### config.mk
export PLATFORM = asap7
export DESIGN_NAME = param_reg_file_flat
export DESIGN_NICKNAME = d
export VERILOG_FILES = /design/src/rtl/param_reg_file_if.sv /design/src/rtl/param_reg_file.sv /design/src/flat_wrapper.sv
export SDC_FILE = /design/constraint.sdc
export NUM_CORES = 1
export LEC_CHECK = 0
export ABC_AREA = 1
export BUFFER_PORTS_ARGS = -buffer_cell BUFx4_ASAP7_75t_R
export CAP_MARGIN = 10
export CORE_UTILIZATION = 41
export CORNER = WC
export CTS_BUF_LIST = BUFx16f_ASAP7_75t_R
export CTS_CLUSTER_DIAMETER = 10
export DETAILED_ROUTE_END_ITERATION = 8
export PLACE_DENSITY = 0.62
export RECOVER_POWER = 25
export REMOVE_ABC_BUFFERS = 1
export SLEW_MARGIN = 20
export SYNTH_ARGS = -nofsm -noshare
export SYNTH_HDL_FRONTEND = slang
export SYNTH_SLANG_ARGS = --single-unit
export TNS_END_PERCENT = 5
### constraint.sdc
# times in ps, capacitances in fF
create_clock -name clk -period 572 [get_ports clk]
set_input_delay 28.6 -clock clk [delete_from_list [all_inputs] [get_ports clk]]
set_output_delay 28.6 -clock clk [all_outputs]
set_load 5 [all_outputs]
### src/rtl/param_reg_file_if.sv
// Register-file access bundle: one write port, two read ports,
// clear request and status.
interface param_reg_file_if #(
    parameter int DATA_W = 32,
    parameter int ADDR_W = 5
);
    logic              write;
    logic [ADDR_W-1:0] Adr_register_to_save;
    logic [DATA_W-1:0] data_from_ctrl;
    logic [ADDR_W-1:0] Adr_register_to_A;
    logic [ADDR_W-1:0] Adr_register_to_B;
    logic              clear_req;
    logic [DATA_W-1:0] data_to_A;
    logic [DATA_W-1:0] data_to_B;
    logic              busy;
    logic              wr_err;

    modport master (
        output write,
        output Adr_register_to_save,
        output data_from_ctrl,
        output Adr_register_to_A,
        output Adr_register_to_B,
        output clear_req,
        input  data_to_A,
        input  data_to_B,
        input  busy,
        input  wr_err
    );

    modport slave (
        input  write,
        input  Adr_register_to_save,
        input  data_from_ctrl,
        input  Adr_register_to_A,
        input  Adr_register_to_B,
        input  clear_req,
        output data_to_A,
        output data_to_B,
        output busy,
        output wr_err
    );
endinterface

### src/rtl/param_reg_file.sv
// Two-read/one-write register file with x0 hardwired to zero and
// a sequential clear that walks every address after reset.
module param_reg_file #(
    parameter int DATA_W = 32,
    parameter int ADDR_W = 5,
    parameter int BYPASS = 1
) (
    input logic            clk,
    input logic            rst,
    param_reg_file_if.slave bus
);
    localparam int DEPTH = 1 << ADDR_W;

    typedef enum logic {
        CLEAR,
        READY
    } state_t;

    state_t            state;
    state_t            state_n;
    logic [ADDR_W-1:0] cnt;
    logic [ADDR_W-1:0] cnt_n;
    logic              wr_err;
    logic              wr_err_n;
    logic [DATA_W-1:0] regs [DEPTH];
    logic [DATA_W-1:0] rd_a;
    logic [DATA_W-1:0] rd_b;
    logic              busy;
    logic              wr_ok;

    assign busy  = (state == CLEAR);
    assign wr_ok = !busy && bus.write &&
                   (bus.Adr_register_to_save != '0);

    always_ff @(posedge clk) begin
        if (rst) begin
            state  <= CLEAR;
            cnt    <= '0;
            wr_err <= 1'b0;
        end else begin
            state  <= state_n;
            cnt    <= cnt_n;
            wr_err <= wr_err_n;
        end
    end

    always_comb begin
        state_n  = state;
        cnt_n    = cnt;
        wr_err_n = 1'b0;
        unique case (state)
            CLEAR: begin
                wr_err_n = bus.write;
                if (cnt == {ADDR_W{1'b1}}) begin
                    state_n = READY;
                end else begin
                    cnt_n = cnt + 1'b1;
                end
            end
            READY: begin
                if (bus.clear_req) begin
                    state_n = CLEAR;
                    cnt_n   = '0;
                end
            end
            default: state_n = CLEAR;
        endcase
    end

    // Clearing and writing are mutually exclusive by state.
    always_ff @(posedge clk) begin
        if (!rst) begin
            if (busy) begin
                regs[cnt] <= '0;
            end else if (wr_ok) begin
                regs[bus.Adr_register_to_save] <= bus.data_from_ctrl;
            end
        end
    end

    always_comb begin
        rd_a = regs[bus.Adr_register_to_A];
        if (rst || busy || bus.Adr_register_to_A == '0) begin
            rd_a = '0;
        end else if (BYPASS != 0 && wr_ok &&
                     bus.Adr_register_to_A ==
                     bus.Adr_register_to_save) begin
            rd_a = bus.data_from_ctrl;
        end
    end

    always_comb begin
        rd_b = regs[bus.Adr_register_to_B];
        if (rst || busy || bus.Adr_register_to_B == '0) begin
            rd_b = '0;
        end else if (BYPASS != 0 && wr_ok &&
                     bus.Adr_register_to_B ==
                     bus.Adr_register_to_save) begin
            rd_b = bus.data_from_ctrl;
        end
    end

    assign bus.data_to_A = rd_a;
    assign bus.data_to_B = rd_b;
    assign bus.busy      = busy;
    assign bus.wr_err    = wr_err;
endmodule

### src/flat_wrapper.sv
// flat-port wrapper written by rule: the top's interface ports become plain ports
module param_reg_file_flat 
#(
    parameter int DATA_W = 32,
    parameter int ADDR_W = 5,
    parameter int BYPASS = 1
)
  (clk, rst, bus_write, bus_Adr_register_to_save, bus_data_from_ctrl, bus_Adr_register_to_A, bus_Adr_register_to_B, bus_clear_req, bus_data_to_A, bus_data_to_B, bus_busy, bus_wr_err);
  param_reg_file_if #(.DATA_W(DATA_W), .ADDR_W(ADDR_W)) bus_i ();
  input logic clk;
  input logic rst;
  input wire logic [$bits(bus_i.write)-1:0] bus_write;
  input wire logic [$bits(bus_i.Adr_register_to_save)-1:0] bus_Adr_register_to_save;
  input wire logic [$bits(bus_i.data_from_ctrl)-1:0] bus_data_from_ctrl;
  input wire logic [$bits(bus_i.Adr_register_to_A)-1:0] bus_Adr_register_to_A;
  input wire logic [$bits(bus_i.Adr_register_to_B)-1:0] bus_Adr_register_to_B;
  input wire logic [$bits(bus_i.clear_req)-1:0] bus_clear_req;
  output wire logic [$bits(bus_i.data_to_A)-1:0] bus_data_to_A;
  output wire logic [$bits(bus_i.data_to_B)-1:0] bus_data_to_B;
  output wire logic [$bits(bus_i.busy)-1:0] bus_busy;
  output wire logic [$bits(bus_i.wr_err)-1:0] bus_wr_err;
  assign bus_i.write = bus_write;
  assign bus_i.Adr_register_to_save = bus_Adr_register_to_save;
  assign bus_i.data_from_ctrl = bus_data_from_ctrl;
  assign bus_i.Adr_register_to_A = bus_Adr_register_to_A;
  assign bus_i.Adr_register_to_B = bus_Adr_register_to_B;
  assign bus_i.clear_req = bus_clear_req;
  assign bus_data_to_A = bus_i.data_to_A;
  assign bus_data_to_B = bus_i.data_to_B;
  assign bus_busy = bus_i.busy;
  assign bus_wr_err = bus_i.wr_err;
  param_reg_file #(.DATA_W(DATA_W), .ADDR_W(ADDR_W), .BYPASS(BYPASS)) u_core (.clk(clk), .rst(rst), .bus(bus_i));
endmodule
==> results.toml, run 1 <==
[timing]
hold_violations = 0
hold_ws_ps = 4.846
final.setup_skew_ps = 15.71
fin_setup_tns_ps = -10292
worstMarginPinSlew_ps = 268.4
rsz0062_at_grt = "yes"
setup_ws_ps = -50.43
period_share_pct = 108.8
final-setup-viol-count = 812
max_freq_ghz = 1.607
min_period_ps = 622.4
slew_violations = 0
slew_headroom_pct = 16.13

[critical_path]
critPathLaunch = "u_core.state$_SDFF_PP0_"
cp_max_fo = 21
ff2ff_path_depth = 15
reg2reg_slack_ps = -50
required_ps = 665
timing.rr.start = "u_core.state$_SDFF_PP0_"
end_kind = "flop"
r2r-end = "u_core.regs[23][14]$_DFFE_PP_"
worstSetupPathType = "reg2reg"
cp-start-kind = "flop"
cp.arrival_ps = 715

[power_and_ir_drop]
irDropWorstVdd_uv = 2691
finalPower_mw = 3.805
p_leak_nw = 14130
power.density_mw_per_mm2 = 3564

[floorplan]
dieArea_mm2 = 0.002610
die_w_um = 51.09
rows = 181
start_util_pct = 41.23
fp.coreArea_mm2 = 0.002396
ios = 117
die_h_um = 51.09

[routing]
vias_per_cell = 9.291
final_antenna_net_count = 0
m2Wirelength_mm = 11.41
post_drt_wl_per_cell_um = 3.778
route.detailed.drc = 0
wl_m4_mm = 4.858
vias = 81340
finalWirelength_mm = 33.08
dr_wl_m3_mm = 15.98
drt_iter0_drc = 1364
first_pass_iters = 6

[outcome]
violations = "negative setup slack"
status = "complete, but fails checks"

[placed_design]
place_hpwl_mm = 21.18
gp_congestion = 0.6069
place_area_mm2 = 0.001010
io_buffers = 116

[cts]
clock_path_buffers = 3
clkTransAtPathRegs_ps = 24
cts_tree = "built"
cts_sinks = 1031
numCtsBuffers = 73
htree_levels = 3
cts_root_buf = "BUFx16f"
insertion_delay_ps = 130

[grt]
top_usage_layer = "M2"
grt_max_degree = 83
track_usage_pct = 14.64
grt_use_m4_pct = 4.223
grt_util_m2_pct = 34.48
grt_overflow = 0
grt_pass1_wl_mm = 45.89
grt_pass1_vias = 68480
use_m3_pct = 29.84

[cells_and_area]
area_delta_synth_final_pct = 8.067
final_cell_mix = "2,379 x OAI21x1, 1,055 x INVx1, 1,031 x DFFHQNx1"
drive_above_1_share_pct = 18.71
layout_commonest_cell = "OAI21x1"
stdcell_area_mm2 = 0.001068
antenna_cells = 0
fin_nets = 8296
fin_util_pct = 44.55

[logic_synthesis]
syn_area_per_cell_um2 = 0.1191
ys_types = 30
ys_warn_count = 1
yosysSeqAreaShare_pct = 30.43
ys_ff_latch = 1031
syn_inst = 8296
synth.cell_area_um2 = 987.9

[worst_hold_path]
hold_path_startpoint = "bus_data_from_ctrl[9]"
hold-path-endpoint = "u_core.regs[1][9]$_DFFE_PP_"
hp-class = "in2reg"
whs_path_depth = 4

[run]
drv_cap = 0
repair_timing:
action / CTS / global route
endpoints found under the hold margin: 194 / 0
pin swaps: 12 / 43
hold buffers: 17 / 0
setup buffers: 11 / 35
setup endpoints to repair: 115 / 1015
resized for setup: 146 / 307
cloned: 4 / 8
through the flow:
step                      instances  worst slack [ps]
after floorplan                7445             -2852
after detailed placement       8547             10.12
final                          8755            -50.43
after global routing           8755            -62.92
after CTS                      8711            -51.96
after global placement         8547             7.440
kinds of logic (layout without fill, tap and decap cells):
family                 count (synthesis)  in the layout  share of synthesized area (%)
AO/OA/AOI/OAI                       4403           4403                          49.40
buffers and inverters               1913           1919                          11.22
flip-flops                          1031           1031                          30.43
AND/OR/NAND/NOR                      939            939                          8.786
XOR/XNOR                              10             10                         0.1623
power breakdown:
group / switching, mW / internal, mW
Clock: 0.719 / 0.799
Combinational: 0.364 / 0.224
Sequential: 0.000649 / 1.68
Total: 1.08 / 2.71
routing by layer:
layer	share of wire, %	up-vias
M1	-	27850
M2	34	45900
M3	48	7033
M4	15	552
M5	2.4	17
M6	0.097	0
M7	0	-
synth_stat cells:
cell type | number | area, µm²
NOR2x1 | 307 | 26.86
AOI22x1 | 1 | 0.1458
NAND2x2 | 25 | 3.645
XNOR2x2 | 5 | 0.8019
AO21x1 | 961 | 84.07
BUFx4 | 1 | 0.1021
OR3x1 | 1 | 0.08748
AND2x2 | 167 | 14.61
BUFx3 | 128 | 11.20
BUFx5 | 2 | 0.2333
INVx1 | 1059 | 46.32
BUFx6f | 1 | 0.1458
NOR3x1 | 14 | 2.245
OAI22x1 | 64 | 9.331
OA211x2 | 2 | 0.2333
BUFx2 | 714 | 52.05
INVx3 | 3 | 0.2187
AOI21x1 | 378 | 44.09
AND4x1 | 4 | 0.4082
AND3x1 | 142 | 12.42
NAND3x1 | 21 | 3.368
BUFx4f | 5 | 0.5832
NAND2x1 | 248 | 21.70
OA21x2 | 448 | 45.72
AO221x1 | 96 | 14.00
DFFHQNx1 | 1031 | 300.6
AOI211x1 | 74 | 12.95
XOR2x2 | 5 | 0.8019
OAI21x1 | 2379 | 277.5
NOR2x2 | 10 | 1.458
critical path: stages (launching register included):
cell and delay (ps):
DFFHQNx1 93, INVx3 21, NAND2x2 22, BUFx2 28
BUFx2 24, INVx1 13, OAI21x1 27, NOR2x1 44
OAI21x1 47, BUFx3 43, NAND2x2 21, NOR2x2 40
BUFx6f 37, NAND2x2 14, BUFx6f 50, OAI21x1 31
sequential cells by signal, summed over array words and instances (netlist names):
name               count
u_core.bus.wr_err      1
u_core.state           1
u_core.cnt             5
u_core.regs         1024
how the worst max path moves through the flow:
stage / slack, ps / end
6_report: -50 / u_core.regs[23][14]$_DFFE_PP_
5_1_grt: -63 / u_core.regs[23][14]$_DFFE_PP_
4_1_cts: -52 / bus_data_to_B[25]
3_5_place_dp: 10 / u_core.regs[21][26]$_DFFE_PP_
3_3_place_gp: 7 / u_core.regs[20][22]$_DFFE_PP_
2_1_floorplan: -2852 / u_core.regs[0][0]$_DFFE_PP_
cell type report:
cell class,count,area [µm²]
clock inverter,51,7.275
inverter,1062,47.12
multi-input combinational,5352,578.2
fill,11720,1329
timing repair buffer,725,95.19
tap,453,13.21
clock buffer,81,25.98
sequential,1031,300.6
Power figures use the tool's default switching activity.
==> run 2: changes to the inputs <==
--- a/config.mk
+++ b/config.mk
@@ -8,12 +8,12 @@
 export ABC_AREA = 1
 export BUFFER_PORTS_ARGS = -buffer_cell BUFx4_ASAP7_75t_R
 export CAP_MARGIN = 10
-export CORE_UTILIZATION = 41
+export CORE_UTILIZATION = 55
 export CORNER = WC
 export CTS_BUF_LIST = BUFx16f_ASAP7_75t_R
 export CTS_CLUSTER_DIAMETER = 10
 export DETAILED_ROUTE_END_ITERATION = 8
-export PLACE_DENSITY = 0.62
+export PLACE_DENSITY = 0.76
 export RECOVER_POWER = 25
 export REMOVE_ABC_BUFFERS = 1
 export SLEW_MARGIN = 20
==> run 2 against run 1 <==
Die area down 25%. Register-to-register slack better by 20 ps. Cell count down 1.3%. Non-clock buffer count down 36. The run still ends with negative setup slack unresolved. Clock power down 14%. Count of clock-buffer cells in the layout down 13. Flip-flop and latch count unchanged.
==> results.toml, run 2 (same netlist as run 1, synthesis figures left out) <==
[outcome]
status = "complete, but fails checks"
violations = "negative setup slack"

[routing]
m2Wirelength_mm = 8.740
vias_per_cell = 9.316
first_pass_iters = 6
vias = 80500
post_drt_wl_per_cell_um = 3.529
route.detailed.drc = 0
dr_wl_m3_mm = 14.78
finalWirelength_mm = 30.50
wl_m4_mm = 5.808
drt_iter0_drc = 1462
final_antenna_net_count = 0

[grt]
grt_use_m4_pct = 6.361
top_usage_layer = "M2"
grt_overflow = 0
grt_pass1_vias = 68970
grt_pass1_wl_mm = 43.33
track_usage_pct = 18.08
use_m3_pct = 37.27
grt_util_m2_pct = 40.36
grt_max_degree = 71

[floorplan]
dieArea_mm2 = 0.001970
fp.coreArea_mm2 = 0.001783
rows = 156
die_w_um = 44.38
die_h_um = 44.38
ios = 117
start_util_pct = 55.40

[cells_and_area]
n_fill_cell = 8993
regMostFlops = "u_core.regs"
drive_above_1_share_pct = 17.93
final_cell_mix = "2,379 x OAI21x1, 1,062 x INVx1, 1,031 x DFFHQNx1"
largest_register_ffs = 1024
layout_commonest_cell = "OAI21x1"
fin_nets = 8248
stdcell_count = 8641
reg_top3 = "u_core.regs (1024), u_core.cnt (5)"
antenna_cells = 0
area_delta_synth_final_pct = 5.832

[timing]
max_freq_ghz = 1.660
final.setup_skew_ps = 10.61
fin_setup_tns_ps = -4267
hold_ws_ps = 10.61
rsz0062_at_grt = "yes"
worstMarginPinSlew_ps = 234.3
slew_headroom_pct = 26.79
min_period_ps = 602.4
slew_violations = 0
hold_violations = 0
period_share_pct = 105.3
final-setup-viol-count = 559
setup_ws_ps = -30.35

[placed_design]
io_buffers = 116
place_hpwl_mm = 19.38
gp_congestion = 0.6153
place_ws_ps = 10.48
place_inst = 8460

[critical_path]
cp-start-kind = "flop"
reg2reg_slack_ps = -30
timing.rr.start = "u_core.state$_SDFF_PP0_"
end_kind = "flop"
r2r-end = "u_core.regs[1][9]$_DFFE_PP_"
worstSetupPathType = "reg2reg"
cp.arrival_ps = 699
required_ps = 669
ff2ff_path_depth = 12
cp_max_fo = 19

[power_and_ir_drop]
finalPower_mw = 3.581
p_leak_nw = 13530
irDropWorstVdd_uv = 3440
power.density_mw_per_mm2 = 3425

[worst_hold_path]
hp-class = "in2reg"
hold_path_startpoint = "bus_data_from_ctrl[6]"
whs_path_depth = 4
hold-path-endpoint = "u_core.regs[3][6]$_DFFE_PP_"

[run]
drv_cap = 0

[cts]
numCtsBuffers = 61
htree_levels = 2
cts_tree = "built"
clock_path_buffers = 3
cts_sinks = 1031
cts_root_buf = "BUFx16f"
insertion_delay_ps = 126
clkTransAtPathRegs_ps = 23
[run 2: layout make-up]
cell class	instances	area (µm²)	share of cell area [%]
Inverter	1062	47.17	4.511
Tap cell	391	11.40	1.091
Multi-Input combinational cell	5352	577.2	55.20
Sequential cell	1031	300.6	28.75
Clock inverter	48	4.403	0.4211
Clock buffer	68	21.81	2.086
Timing Repair Buffer	689	82.95	7.933
[run 2: repair_timing]
item,in CTS,in global routing
setup buffers,11,30
pin swaps,9,19
hold buffers,20,0
gates resized for setup,126,169
endpoints found under the hold margin,179,0
setup endpoints to repair,64,947
gates cloned,4,1
[run 2: how the worst max path moves through the flow]
stage,end,cells after the start,start
6_report,u_core.regs[1][9]$_DFFE_PP_,12,u_core.state$_SDFF_PP0_
2_1_floorplan,u_core.regs[0][0]$_DFFE_PP_,9,u_core.state$_SDFF_PP0_
3_3_place_gp,u_core.regs[9][11]$_DFFE_PP_,12,u_core.state$_SDFF_PP0_
3_5_place_dp,u_core.regs[29][8]$_DFFE_PP_,10,u_core.state$_SDFF_PP0_
4_1_cts,bus_data_to_B[29],9,u_core.state$_SDFF_PP0_
5_1_grt,u_core.regs[1][14]$_DFFE_PP_,12,u_core.state$_SDFF_PP0_
[run 2: critical path, cell delays in order (launching register included)]
cell and delay [ps]:
DFFHQNx1 93, INVx3 24, NAND2x2 16, AOI21x1 27, BUFx2 48, NAND2x2 29, NAND2x1 28, OAI21x1 40
NAND2x1 69, BUFx10 69, BUFx5 67, OAI21x1 23, OAI21x1 16
[run 2: report_power, final]
group          switching (mW)  internal, mW  leakage, nW  total, mW
Combinational           0.354         0.218        10400      0.582
Sequential           0.000651          1.68         2580       1.69
Clock                   0.647         0.664          531       1.31
[run 2: per-stage QoR]
stage               utilization (%)  area, µm²
floorplan                         -      923.6
global placement              56.32       1004
detailed placement            56.32       1004
CTS                           58.18       1037
global route                  58.63       1046
finish                        58.63       1046
[run 2: metal layers]
metal | share of wire, % | vias up
M3 | 48 | 7946
M2 | 29 | 44000
M7 | 0.026 | -
M4 | 19 | 775
M6 | 0.20 | 2
M5 | 3.6 | 30
M1 | - | 27750
